[config.mk]
export PLATFORM = ihp-sg13g2
export DESIGN_NAME = instr_fetch_unit
export DESIGN_NICKNAME = d
export VERILOG_FILES = /design/src/rtl/fetch_pkg.sv /design/src/rtl/fetch_fifo.sv /design/src/rtl/instr_fetch_unit.sv
export SDC_FILE = /design/constraint.sdc
export NUM_CORES = 1
export LEC_CHECK = 0
export ABC_CLOCK_PERIOD_IN_PS = 2100
export BUFFER_PORTS_ARGS = -buffer_cell sg13g2_buf_4
export CAP_MARGIN = 15
export CORE_ASPECT_RATIO = 0.6
export CORE_MARGIN = 18
export CORE_UTILIZATION = 25
export DETAILED_ROUTE_END_ITERATION = 6
export GPL_TIMING_DRIVEN = 0
export PLACE_DENSITY = 0.53
export SLEW_MARGIN = 5
export SYNTH_ARGS = -nofsm -noshare
export SYNTH_HDL_FRONTEND = slang
export SYNTH_SLANG_ARGS = --single-unit
[constraint.sdc]
create_clock -name clk -period 2.1 [get_ports clk]
set_clock_uncertainty 0.2 [all_clocks]
set_input_delay 0.105 -clock clk [delete_from_list [all_inputs] [get_ports clk]]
set_output_delay 0.105 -clock clk [all_outputs]
set_load 0.005 [all_outputs]
[src/rtl/fetch_pkg.sv]
// Shared types and default widths for the instruction fetch unit.
package fetch_pkg;
   localparam int ADDR_W_DEF  = 15;
   localparam int INSTR_W_DEF = 16;

   typedef enum logic [1:0] {
      REQ,
      WAIT,
      FLUSH
   } fetch_state_t;

   typedef struct packed {
      logic [ADDR_W_DEF-1:0]  addr;
      logic [INSTR_W_DEF-1:0] instr;
   } fetch_entry_t;
endpackage

[src/rtl/fetch_fifo.sv]
// Synchronous FIFO with flush; flush wins over push and pop.
module fetch_fifo #(
   parameter int WIDTH = 31,
   parameter int DEPTH = 4
) (
   input  logic                   clk,
   input  logic                   reset_n,
   input  logic                   flush,
   input  logic                   push,
   input  logic [WIDTH-1:0]       din,
   input  logic                   pop,
   output logic [WIDTH-1:0]       dout,
   output logic [$clog2(DEPTH):0] count,
   output logic                   empty,
   output logic                   full
);
   localparam int AW = $clog2(DEPTH);
   localparam int CW = AW + 1;

   logic [WIDTH-1:0] mem [DEPTH];
   logic [AW-1:0]    wr_ptr;
   logic [AW-1:0]    rd_ptr;
   logic             do_push;
   logic             do_pop;

   assign empty   = (count == '0);
   assign full    = (count == CW'(DEPTH));
   assign do_pop  = pop & !empty;
   assign do_push = push & (!full | do_pop);
   assign dout    = mem[rd_ptr];

   always_ff @(posedge clk) begin
      if (!reset_n || flush) begin
         wr_ptr <= '0;
         rd_ptr <= '0;
         count  <= '0;
      end else begin
         if (do_push) wr_ptr <= wr_ptr + AW'(1);
         if (do_pop)  rd_ptr <= rd_ptr + AW'(1);
         count <= count + CW'(do_push) - CW'(do_pop);
      end
   end

   always_ff @(posedge clk) begin
      if (reset_n && !flush && do_push) mem[wr_ptr] <= din;
   end
endmodule

[src/rtl/instr_fetch_unit.sv]
// Instruction fetch: one outstanding imem read, PC advance, fetch buffer.
module instr_fetch_unit
   import fetch_pkg::*;
#(
   parameter int ADDR_W  = ADDR_W_DEF,
   parameter int INSTR_W = INSTR_W_DEF,
   parameter int DEPTH   = 4
) (
   input  logic               clk,
   input  logic               reset_n,
   input  logic [ADDR_W-1:0]  pc_q,
   output logic [ADDR_W-1:0]  pc_d,
   output logic               pc_we,
   output logic               imem_req_valid,
   output logic [ADDR_W-1:0]  imem_req_addr,
   input  logic               imem_req_ready,
   input  logic               imem_rsp_valid,
   input  logic [INSTR_W-1:0] imem_rsp_data,
   input  logic               redirect_valid,
   input  logic [ADDR_W-1:0]  redirect_addr,
   output logic               dec_valid,
   output logic [INSTR_W-1:0] dec_instr,
   output logic [ADDR_W-1:0]  dec_pc,
   input  logic               dec_ready
);
   localparam int CW = $clog2(DEPTH) + 1;

   fetch_state_t              state;
   logic [ADDR_W-1:0]         pend_addr;
   logic                      accept;
   logic                      push;
   logic                      pop;
   logic                      empty;
   logic                      full;
   logic [CW-1:0]             count;
   logic [ADDR_W+INSTR_W-1:0] head;
   logic [ADDR_W-1:0]         head_pc;
   logic [INSTR_W-1:0]        head_instr;

   // A redirect withdraws the request so no stale address is ever accepted.
   assign imem_req_valid = reset_n && (state == REQ) &&
                           (count < CW'(DEPTH)) && !redirect_valid;
   assign imem_req_addr  = pc_q;
   assign accept         = imem_req_valid & imem_req_ready;

   assign pc_we = reset_n & (redirect_valid | accept);
   assign pc_d  = !reset_n       ? '0 :
                  redirect_valid ? redirect_addr :
                                   pc_q + ADDR_W'(1);

   assign push = (state == WAIT) && imem_rsp_valid &&
                 !redirect_valid && (!full || pop);
   assign pop  = dec_valid & dec_ready;

   fetch_fifo #(
      .WIDTH(ADDR_W + INSTR_W),
      .DEPTH(DEPTH)
   ) u_fifo (
      .clk    (clk),
      .reset_n(reset_n),
      .flush  (redirect_valid),
      .push   (push),
      .din    ({pend_addr, imem_rsp_data}),
      .pop    (pop),
      .dout   (head),
      .count  (count),
      .empty  (empty),
      .full   (full)
   );

   assign {head_pc, head_instr} = head;
   assign dec_valid = reset_n & !empty;
   assign dec_pc    = reset_n ? head_pc    : '0;
   assign dec_instr = reset_n ? head_instr : '0;

   always_ff @(posedge clk) begin
      if (!reset_n) begin
         state     <= REQ;
         pend_addr <= '0;
      end else begin
         if (accept) pend_addr <= pc_q;
         unique case (state)
            REQ:   if (accept) state <= WAIT;
            WAIT: begin
               if (imem_rsp_valid)      state <= REQ;
               else if (redirect_valid) state <= FLUSH;
            end
            FLUSH: if (imem_rsp_valid) state <= REQ;
            default: state <= REQ;
         endcase
      end
   end
endmodule

Word-level counts from Yosys, hierarchy flattened
Memories as Yosys holds them, arrays and structs flattened. A register that Yosys moved wholly into a read port is not among the register bits.
Index checks and enable logic that the tools add are counted.
{"block": "totals", "reg_bits": 24, "latch_bits": 0, "ram_bits": 124, "mem_bits_ro": 0, "in_bits": 52, "output_inout_bits": 64, "wordCells": 56, "mem_count": 1}
{"block": "op_classes", "n_addsub": 5, "multipliers": 0, "div_mod_pow": 0, "order_cmp": 1, "n_eq_ne": 6, "shifts": 0, "mux": 13, "bitwise_logic": 8, "reduce_logical": 17}
{"memory": "u_fifo.mem", "words": 4, "word_bits": 31, "read_ports": 1, "rd_ports_with_merged_regs": 1, "write_ports": 1, "line_no": "fetch_fifo.sv:20", "text": "logic [WIDTH-1:0] mem [DEPTH];"}
{"cell": "15-bit two-way mux", "count": 3}
{"cell": "16-bit two-way mux", "count": 1}
{"cell": "15-bit by 1-bit adder with 15-bit output, second input constant", "count": 1}
{"cell": "2-bit two-way mux", "count": 6}
{"cell": "1-bit logical AND", "count": 8}
{"cell": "1-bit bitwise AND", "count": 6}
{"cell": "2-bit case mux with 3 select lines", "count": 1}
{"cell": "2-bit by 1-bit adder with 2-bit output, second input constant", "count": 2}
{"cell": "1-bit logical NOT", "count": 4}
{"cell": "2-bit inequality test, second input constant", "count": 2}
{"cell": "3-bit by 1-bit adder with 3-bit output", "count": 1}
{"cell": "3-bit == test, second input constant", "count": 1}
{"cell": "3-bit logical NOT", "count": 1}
{"cell": "3-bit less-than comparator, second input constant", "count": 1}
{"cell": "3-bit inequality test, second input constant", "count": 1}
{"cell": "3-bit AND reduction", "count": 1}
{"cell": "3-bit by 1-bit subtractor with 3-bit output", "count": 1}
{"cell": "2-bit by 1-bit == test with 1-bit output, second input constant", "count": 1}
{"cell": "2-bit == test, second input constant", "count": 1}
{"cell": "2-bit logical NOT", "count": 1}
{"cell": "1-bit logical OR", "count": 2}
{"cell": "1-bit two-way mux", "count": 2}
{"cell": "1-bit bitwise OR", "count": 2}

Depth between registers and ports, before layout
Gate-level depths: netlist (run 1).
{"block": "depth", "ltp_word": 10, "mapped_depth": 8, "ltp_nobuf": 4}

Hierarchy
Synthesis (run 1) repeated with hierarchy kept, for this count alone.
{"block": "unflattened", "hier_cells": 566, "area_unflattened_um2": 13506.4}
{"module": "fetch_fifo", "instances": 1, "cells_each": 367, "area_per_inst_um2": 10926.3, "seq_area_each_um2": 6515.5}
{"module": "instr_fetch_unit", "instances": 1, "cells_each": 199, "area_per_inst_um2": 2580.1, "seq_area_each_um2": 832.8}

Worst setup path before layout (run 1)
OpenSTA, ideal clock, no wires.
{"block": "synth_path", "kind": "register -> register", "startpoint": "reg state[0]", "endpoint": "mem u_fifo.mem[2][16]", "setup_ns": 0.122, "t_arrival_ns": 1.119, "t_required_ns": 1.778, "setup_slack_ns": 0.659, "stages_incl_launch_ff": 7, "path_buffers": 2, "period_less_slack_ns": 1.441, "path_cell_list": "dfrbpq_1 -> nor2b_2 -> nand2_2 -> buf_4 -> nor4_2 -> buf_8 -> mux2_1"}
{"block": "synth_via", "elab_chain_len": 8}
{"item": "start, declared", "line_no": "instr_fetch_unit.sv:28", "text": "fetch_state_t state;"}
{"item": "start signal, assigned", "line_no": "instr_fetch_unit.sv:78", "text": "state <= REQ;"}
{"item": "start signal, assigned", "line_no": "instr_fetch_unit.sv:83", "text": "REQ: if (accept) state <= WAIT;"}
{"item": "start signal, assigned", "line_no": "instr_fetch_unit.sv:85", "text": "if (imem_rsp_valid) state <= REQ;"}
{"item": "2-bit by 1-bit == test with 1-bit output", "line_no": "instr_fetch_unit.sv:51", "text": "assign push = (state == WAIT) && imem_rsp_valid &&"}
{"item": "1-bit logical AND (2 in series)", "line_no": "instr_fetch_unit.sv:51"}
{"item": "1-bit logical AND", "line_no": "instr_fetch_unit.sv:52", "text": "!redirect_valid && (!full || pop);"}
{"item": "1-bit bitwise AND", "line_no": "fetch_fifo.sv:29", "text": "assign do_push = push & (!full | do_pop);"}
{"item": "1-bit logical AND", "line_no": "fetch_fifo.sv:45", "text": "if (reset_n && !flush && do_push) mem[wr_ptr] <= din;"}
{"item": "1-bit two-way mux", "line_no": "fetch_fifo.sv:45"}
{"item": "1-bit two-way mux (not written as such)", "line_no": "fetch_fifo.sv:45"}
{"item": "end, declared", "line_no": "fetch_fifo.sv:20"}
Every way passes these cells.

Worst setup path after layout (run 1)
{"block": "layout_path", "startpoint": "in dec_ready", "endpoint": "mem u_fifo.mem[1][16]"}
{"block": "layout_via", "elab_chain_len": 7, "word_cells_on_any_way": 9, "classes_between": "mux: 2; bitwise: 4; reduce/logical: 3"}
{"item": "start, declared", "line_no": "instr_fetch_unit.sv:24", "text": "input logic dec_ready"}
{"item": "1-bit bitwise AND (*)", "line_no": "instr_fetch_unit.sv:53", "text": "assign pop = dec_valid & dec_ready;"}
{"item": "1-bit bitwise AND or 1-bit logical OR (tied branches)", "line_no": "fetch_fifo.sv:28, instr_fetch_unit.sv:52"}
{"item": "1-bit bitwise OR or 1-bit logical AND (tied branches)", "line_no": "fetch_fifo.sv:29, instr_fetch_unit.sv:52"}
{"item": "1-bit bitwise AND (*)", "line_no": "fetch_fifo.sv:29"}
{"item": "1-bit logical AND (*)", "line_no": "fetch_fifo.sv:45"}
{"item": "1-bit two-way mux (*)", "line_no": "fetch_fifo.sv:45"}
{"item": "1-bit two-way mux (not written as such) (*)", "line_no": "fetch_fifo.sv:45"}
Every way passes the cells marked *; elsewhere a longest branch is shown, timed or not.

==> results_dict.tcl, run 1 <==
set metrics [dict create \
    hpwl_um 23950 \
    die_x_um 337.9 \
    finalCritPeriodShare_pct 93.43 \
    drv_fanout 1 \
    synth_warnings 1 \
    final_hold_viol_count 0 \
    ir_drop_uv 6308 \
    postSynthCellCount 570 \
    drcViolationCount 0 \
    power_density_nw_per_um2 460.8 \
    slew_headroom_pct 82.01 \
    track_usage_pct 5.644 \
    place_congestion 0.4623 \
    clock_latency_ps 290 \
    synth_xor_area_share_pct 1.699 \
    synth-compound-area-share_pct 2.814 \
    whs_ps 31.52 \
    synthTopCellsByCount "dfrbpq_1 (150), mux2_1 (136), and2_1 (45)" \
    worstSetupPathType "in -> reg" \
    via_per_inst 5.293 \
    timing_worst_slew_pin_value_ps 451.0 \
    fmax_mhz 509.7 \
    grt_max_degree 17 \
    path_max_fanout 8 \
    fin_area_um2 19520 \
    crit_family "buffers and inverters" \
    synth_top_area_share_pct 53.75 \
    ant_nets 0 \
    synth_comb_area_leader "multiplexers" \
    synth_top_area_cell "dfrbpq_1" \
    final_cells 959 \
    outcome "finished with violations" \
    die_area_um2 73370 \
    muxShareOfSynthArea_pct 26.69 \
    cts_tree "built" \
    avgSynthCellArea_um2 23.99 \
    die_h_um 217.1 \
    htree_levels 5 \
    place_area_um2 16610 \
    rsz0062_at_grt "no" \
    drt_iter0_drc 209 \
    netlist_top_cells_area "dfrbpq_1 (54%), mux2_1 (18%), mux4_1 (8.6%)" \
    post-route-min-period_ps 1962 \
    critPathArrivalTime_ps 1930 \
    cts.path.max_buffers 3 \
    setup_tns_ps 0 \
    synth_flop_cell "dfrbpq_1" \
    slowest_delay_ps 360 \
    min_path_type "in -> reg" \
    clkSinkCount 150 \
    worst_setup_path_start_kind "input port" \
    critPathMostFrequentCell "buf_4" \
    slowest_stage "dlygate4sd3_1" \
    drt-total-wl_um 30950 \
    drive_above_1_share_pct 20.33 \
    grt-ovfl-total 0 \
    start_util_pct 25.53 \
    area_delta_synth_final_pct 42.80 \
    ys_seq_elements 150 \
    failed_checks "max-fanout violations" \
    clkSlewWorstSetupHoldPaths_ps 20 \
    syn_area_um2 13670 \
    root_buffer "buf_16" \
    numCtsBuffers 49 \
    final_nets 1003 \
    path_buf_inv 6 \
    finalPower_w 0.008997 \
    seq_area_frac_synth_pct 53.75 \
    cap_viol_max_count 0 \
    tapCellCount 0 \
    crit_chain "dlygate4sd3_1, buf_4, and2_1, buf_4, nor4_2, or4_1, buf_8, buf_16, buf_1, mux2_1" \
    antenna_found_initial 0 \
    vias 5076 \
    yosys.area_share.simple_pct 8.494 \
    crit_required_ps 2070 \
    rows 47 \
    slew_viol_final 0 \
    p_leak_nw 2289 \
    synth.distinct_cells 34 \
    wl_per_cell_um 32.28 \
    grt_pass1_wl_um 45860 \
    diodes 0 \
    critPathCaptureType "flop" \
    dr.pass1.iters 4 \
    setup_viol 0 \
    fp.coreArea_um2 53550 \
    port_buffers 112 \
    yosysMostFrequentCell "dfrbpq_1" \
    dpl.cell_count 863 \
    io_pins 116 \
    grt_pass1_vias 5773 \
]
## per-stage QoR
step           worst slack (ps)  utilization [%]
6_report                  138.1            36.45
5_1_grt                   9.186            36.45
3_5_place_dp             -145.2            31.02
2_1_floorplan             659.1                -
4_1_cts                   60.18            36.43
3_3_place_gp              228.7            30.58
## area by class of cell
class                      count  area (um^2)
timing repair buffer         181         2482
sequential                   150         7348
buffer                        60        823.7
tie                          150         1089
fill                        3298        34030
multi-input combinational    347         5438
clock buffer                  49         2223
inverter                      12        65.32
clock inverter                10        54.43
## timing repair
action / 4_1_cts / 5_1_grt
setup buffers: 2 / 0
pin swaps: 2 / 0
setup endpoints to repair: 59 / 8
hold buffers: 35 / 0
endpoints found under the hold margin: 85 / 0
resized for setup: 3 / 1
## registers in the layout (all words and copies together), names as in the netlist, named ones only
name and flops:
u_fifo.mem 124, state 2, pend_addr 15, u_fifo.wr_ptr 2, u_fifo.count 3, u_fifo.rd_ptr 2
## per-layer routing
metal | up-vias | GRT usage (%) | wire length, um
Metal3 | 21 | 10.96 | 16070
Metal1 | 2800 | - | -
Metal4 | 0 | 0 | 61
Metal5 | - | 0 | 0
Metal2 | 2255 | 11.61 | 14820
## worst register-to-register path, stage delays in order, from the launching register on
cell	delay, ps
dfrbpq_1	170
buf_4	100
inv_1	80
nor4_2	360
or4_1	230
buf_8	110
buf_16	70
buf_1	260
mux2_1	230
## final timing paths
path,from,to,slack (ps),depth (start not counted)
max,dec_ready,u_fifo.mem[1][16],140,10
min reg2reg,u_fifo.mem[3][3],u_fifo.mem[3][3],110,1
max reg2reg,u_fifo.count[2],u_fifo.mem[1][16],160,8
min,reset_n,u_fifo.rd_ptr[1],30,6
## logic make-up after synthesis
kind of cell	after synthesis
XOR/XNOR	16
other	1
flip-flops	150
buffers and inverters	72
AO/OA/AOI/OAI	41
multiplexers	167
AND/OR/NAND/NOR	123
## power by group
part | switching, W | internal [W] | total [W]
clock network | 0.00120 | 0.00339 | 0.00459
logic | 0.000172 | 0.000250 | 0.000422
registers | 0.0000244 | 0.00396 | 0.00398
total | 0.00140 | 0.00760 | 0.00900
## cell usage in the layout (no fill, tap or decap), types with 6 or more instances in the layout
cell type      synthesis  final
inv_1                 12     22
nor4_1                 9      8
dfrbpq_1             150    150
and2_1                45     45
nand2_1               17     17
buf_8                 10     12
o21ai_1               13     13
xnor2_1               13     13
a21oi_1               25     25
buf_1                 38     67
mux4_1                31     31
buf_4                  4    116
nor3_1                 8      8
mux2_1               136    136
tiehi                  1    150
or2_1                  6      6
dlygate4sd3_1          0     35
buf_16                 5     54
buf_2                  3      6
nor2_1                15     15
Note: power is estimated with default switching activity, not from simulation.
==> inputs of run 2 (changes only) <==
--- a/config.mk
+++ b/config.mk
@@ -5,6 +5,7 @@
 export SDC_FILE = /design/constraint.sdc
 export NUM_CORES = 1
 export LEC_CHECK = 0
+export ABC_AREA = 1
 export ABC_CLOCK_PERIOD_IN_PS = 2100
 export BUFFER_PORTS_ARGS = -buffer_cell sg13g2_buf_4
 export CAP_MARGIN = 15
==> run 2 against run 1 <==
The flow still finishes with violations (max-fanout violations). Synthesized cell count increased by 55%. Clock power about the same. Global-route usage increased by 0.75 points. Critical path depth unchanged. Die area decreased by 1.0%. Total power increased by 0.64%. Critical path type is now in -> out. Largest power group unchanged. Highest routed layer unchanged.
==> results_dict.tcl, run 2 <==
set metrics [dict create \
    worstSetupPathType "in -> out" \
    area_delta_synth_final_pct 45.93 \
    power_density_nw_per_um2 459.1 \
    cts.path.max_buffers 3 \
    track_usage_pct 6.389 \
    wl_per_cell_um 27.18 \
    finalPower_w 0.009054 \
    setup_tns_ps 0 \
    drt-total-wl_um 35470 \
    grt_pass1_vias 7414 \
    clock_power_share_pct 51.0 \
    synth_warnings 1 \
    antenna_found_initial 0 \
    fmax_mhz 505.1 \
    critPathCaptureType "primary output" \
    reg_top3 "u_fifo.mem x124, pend_addr x15, u_fifo.count x3" \
    tapCellCount 0 \
    syn_area_um2 13510 \
    ir_drop_uv 8486 \
    r2r_cells 11 \
    p_int_w 0.007593 \
    layout_commonest_cell "o21ai_1" \
    power.switching_fraction_pct 16.11 \
    clkSinkCount 150 \
    numCtsBuffers 49 \
    timing_worst_slew_pin_value_ps 266.3 \
    final_cell_mix "o21ai_1 (191), dfrbpq_1 (150), tiehi (150)" \
    clock_latency_ps 290 \
    crit_required_ps 1790 \
    synth_top_area_share_pct 54.38 \
    pwr-share-comb_pct 4.9 \
    p_leak_nw 2220 \
    die_area_um2 72640 \
    power.switching_w 0.001459 \
    drive_above_1_share_pct 17.24 \
    cap_viol_max_count 0 \
    die_x_um 336.2 \
    cts_tree "built" \
    grt_max_degree 17 \
    hold_path_depth 5 \
    die_h_um 216.1 \
    start_util_pct 25.40 \
    rsz0062_at_grt "yes" \
    rows 47 \
    dr.pass1.iters 4 \
    avgSynthCellArea_um2 15.34 \
    synth.distinct_cells 23 \
    ys_seq_elements 150 \
    final_hold_viol_count 0 \
    utilization_pct 37.06 \
    io_pins 116 \
    drt_iter0_drc 196 \
    post-route-min-period_ps 1980 \
    grt-ovfl-total 0 \
    diodes 0 \
    synth_flop_cell "dfrbpq_1" \
    synth_top_area_cell "dfrbpq_1" \
    drv_fanout 1 \
    netlist_top_cells_area "dfrbpq_1 (54%), o21ai_1 (13%), nand2_1 (7.3%)" \
    synthTopCellsByCount "o21ai_1 (191), dfrbpq_1 (150), nand2_1 (135)" \
    ant_nets 0 \
    p_seq_share_pct 44.1 \
    worst_setup_path_start_kind "input port" \
    place_congestion 0.4871 \
    critPathArrivalTime_ps 1670 \
    largest_reg_flops 124 \
    yosysMostFrequentCell "o21ai_1" \
    whs_ps 56.29 \
    seq_area_frac_synth_pct 54.38 \
    failed_checks "max-fanout violations" \
    root_buffer "buf_16" \
    slew_headroom_pct 89.38 \
    grt_pass1_wl_um 53130 \
    via_per_inst 5.194 \
    fp.coreArea_um2 53210 \
    min_path_type "in -> reg" \
    slew_viol_final 0 \
    hpwl_um 28110 \
    final_nets 1349 \
    finalCritPeriodShare_pct 94.27 \
    postSynthCellCount 881 \
    htree_levels 5 \
    outcome "finished with violations" \
    clkSlewWorstSetupHoldPaths_ps 20 \
    port_buffers 114 \
    vias 6778 \
    setup_viol 0 \
    drcViolationCount 0 \
    top_register "u_fifo.mem" \
    path_max_fanout 8 \
]
==> run 2: changes by cell type in the layout (fill, tap and decap cells not counted), sizes merged, moves of 6 or more <==
cell / change
and2: -45
mux2: -136
dlygate4sd3: +7
nor2: -9
nand2: +118
mux4: -31
or2: -6
buf: +43
a21oi: +74
inv: +73
nand2b: +66
nor4: -10
o21ai: +178
nand3: +33
==> run 2: cell families (layout without fill, tap and decap cells) <==
group	Yosys count	after routing	synth area share, %
other	1	150	0.05371
AND/OR/NAND/NOR	266	266	16.30
XOR/XNOR	12	12	1.289
AO/OA/AOI/OAI	291	291	19.56
buffers and inverters	161	436	8.418
flip-flops	150	150	54.38
==> run 2: stage by stage <==
step	std cells	instance area [um^2]	worst slack (ps)
floorplan	1030	14600	609.1
global placement	1144	16250	92.08
detailed placement	1200	16660	-286.9
CTS	1301	19640	18.16
global route	1305	19720	-29.18
finish	1305	19720	120.3
==> run 2: final timing paths <==
path / from / end / slack [ps]
max: redirect_valid / pc_we / 120
min: reset_n / u_fifo.mem[2][30] / 60
max reg2reg: u_fifo.count[1] / u_fifo.mem[0][18] / 130
min reg2reg: u_fifo.mem[1][12] / u_fifo.mem[1][12] / 80
==> run 2: worst max-delay path: stages <==
cell	delay [ps]
dlygate4sd3_1	370
buf_4	90
nor2_2	150
inv_2	120
nor4_2	210
nand2_2	150
buf_2	140
buf_2	130
a21oi_1	90
buf_4	120
==> run 2: routing by layer <==
| metal | GRT usage, % | vias to the layer above | routed length [um] |
|---|---|---|---|
| Metal2 | 12.84 | 3023 | 16260 |
| Metal5 | 0 | - | 0 |
| Metal1 | - | 3701 | - |
| Metal4 | 0 | 0 | 224 |
| Metal3 | 12.65 | 54 | 18990 |
==> run 2: power groups by stage <==
stage	Combinational, W	Sequential (W)	Clock (W)
6_report	0.000440	0.00399	0.00462
5_1_grt	0.000491	0.00400	0.00478
4_1_cts	0.000440	0.00399	0.00464
3_5_place_dp	0.000390	0.00402	0
3_3_place_gp	0.000378	0.00402	0
2_1_floorplan	0.000186	0.00401	0
==> run 2: layout make-up <==
cell class | instances | area (um^2)
fill | 3434 | 33490
timing repair buffer | 216 | 2807
clock buffer | 49 | 2223
sequential | 150 | 7348
clock inverter | 10 | 54.43
tie | 150 | 1089
buffer | 76 | 671.3
multi-input combinational | 569 | 5060
inverter | 85 | 468.1
==> run 2: repair_timing <==
item	4_1_cts	5_1_grt
setup buffers	0	4
resized for setup	5	18
hold buffers	42	0
pin swaps	0	1
hold endpoints to repair	91	0
setup endpoints to repair	4	49
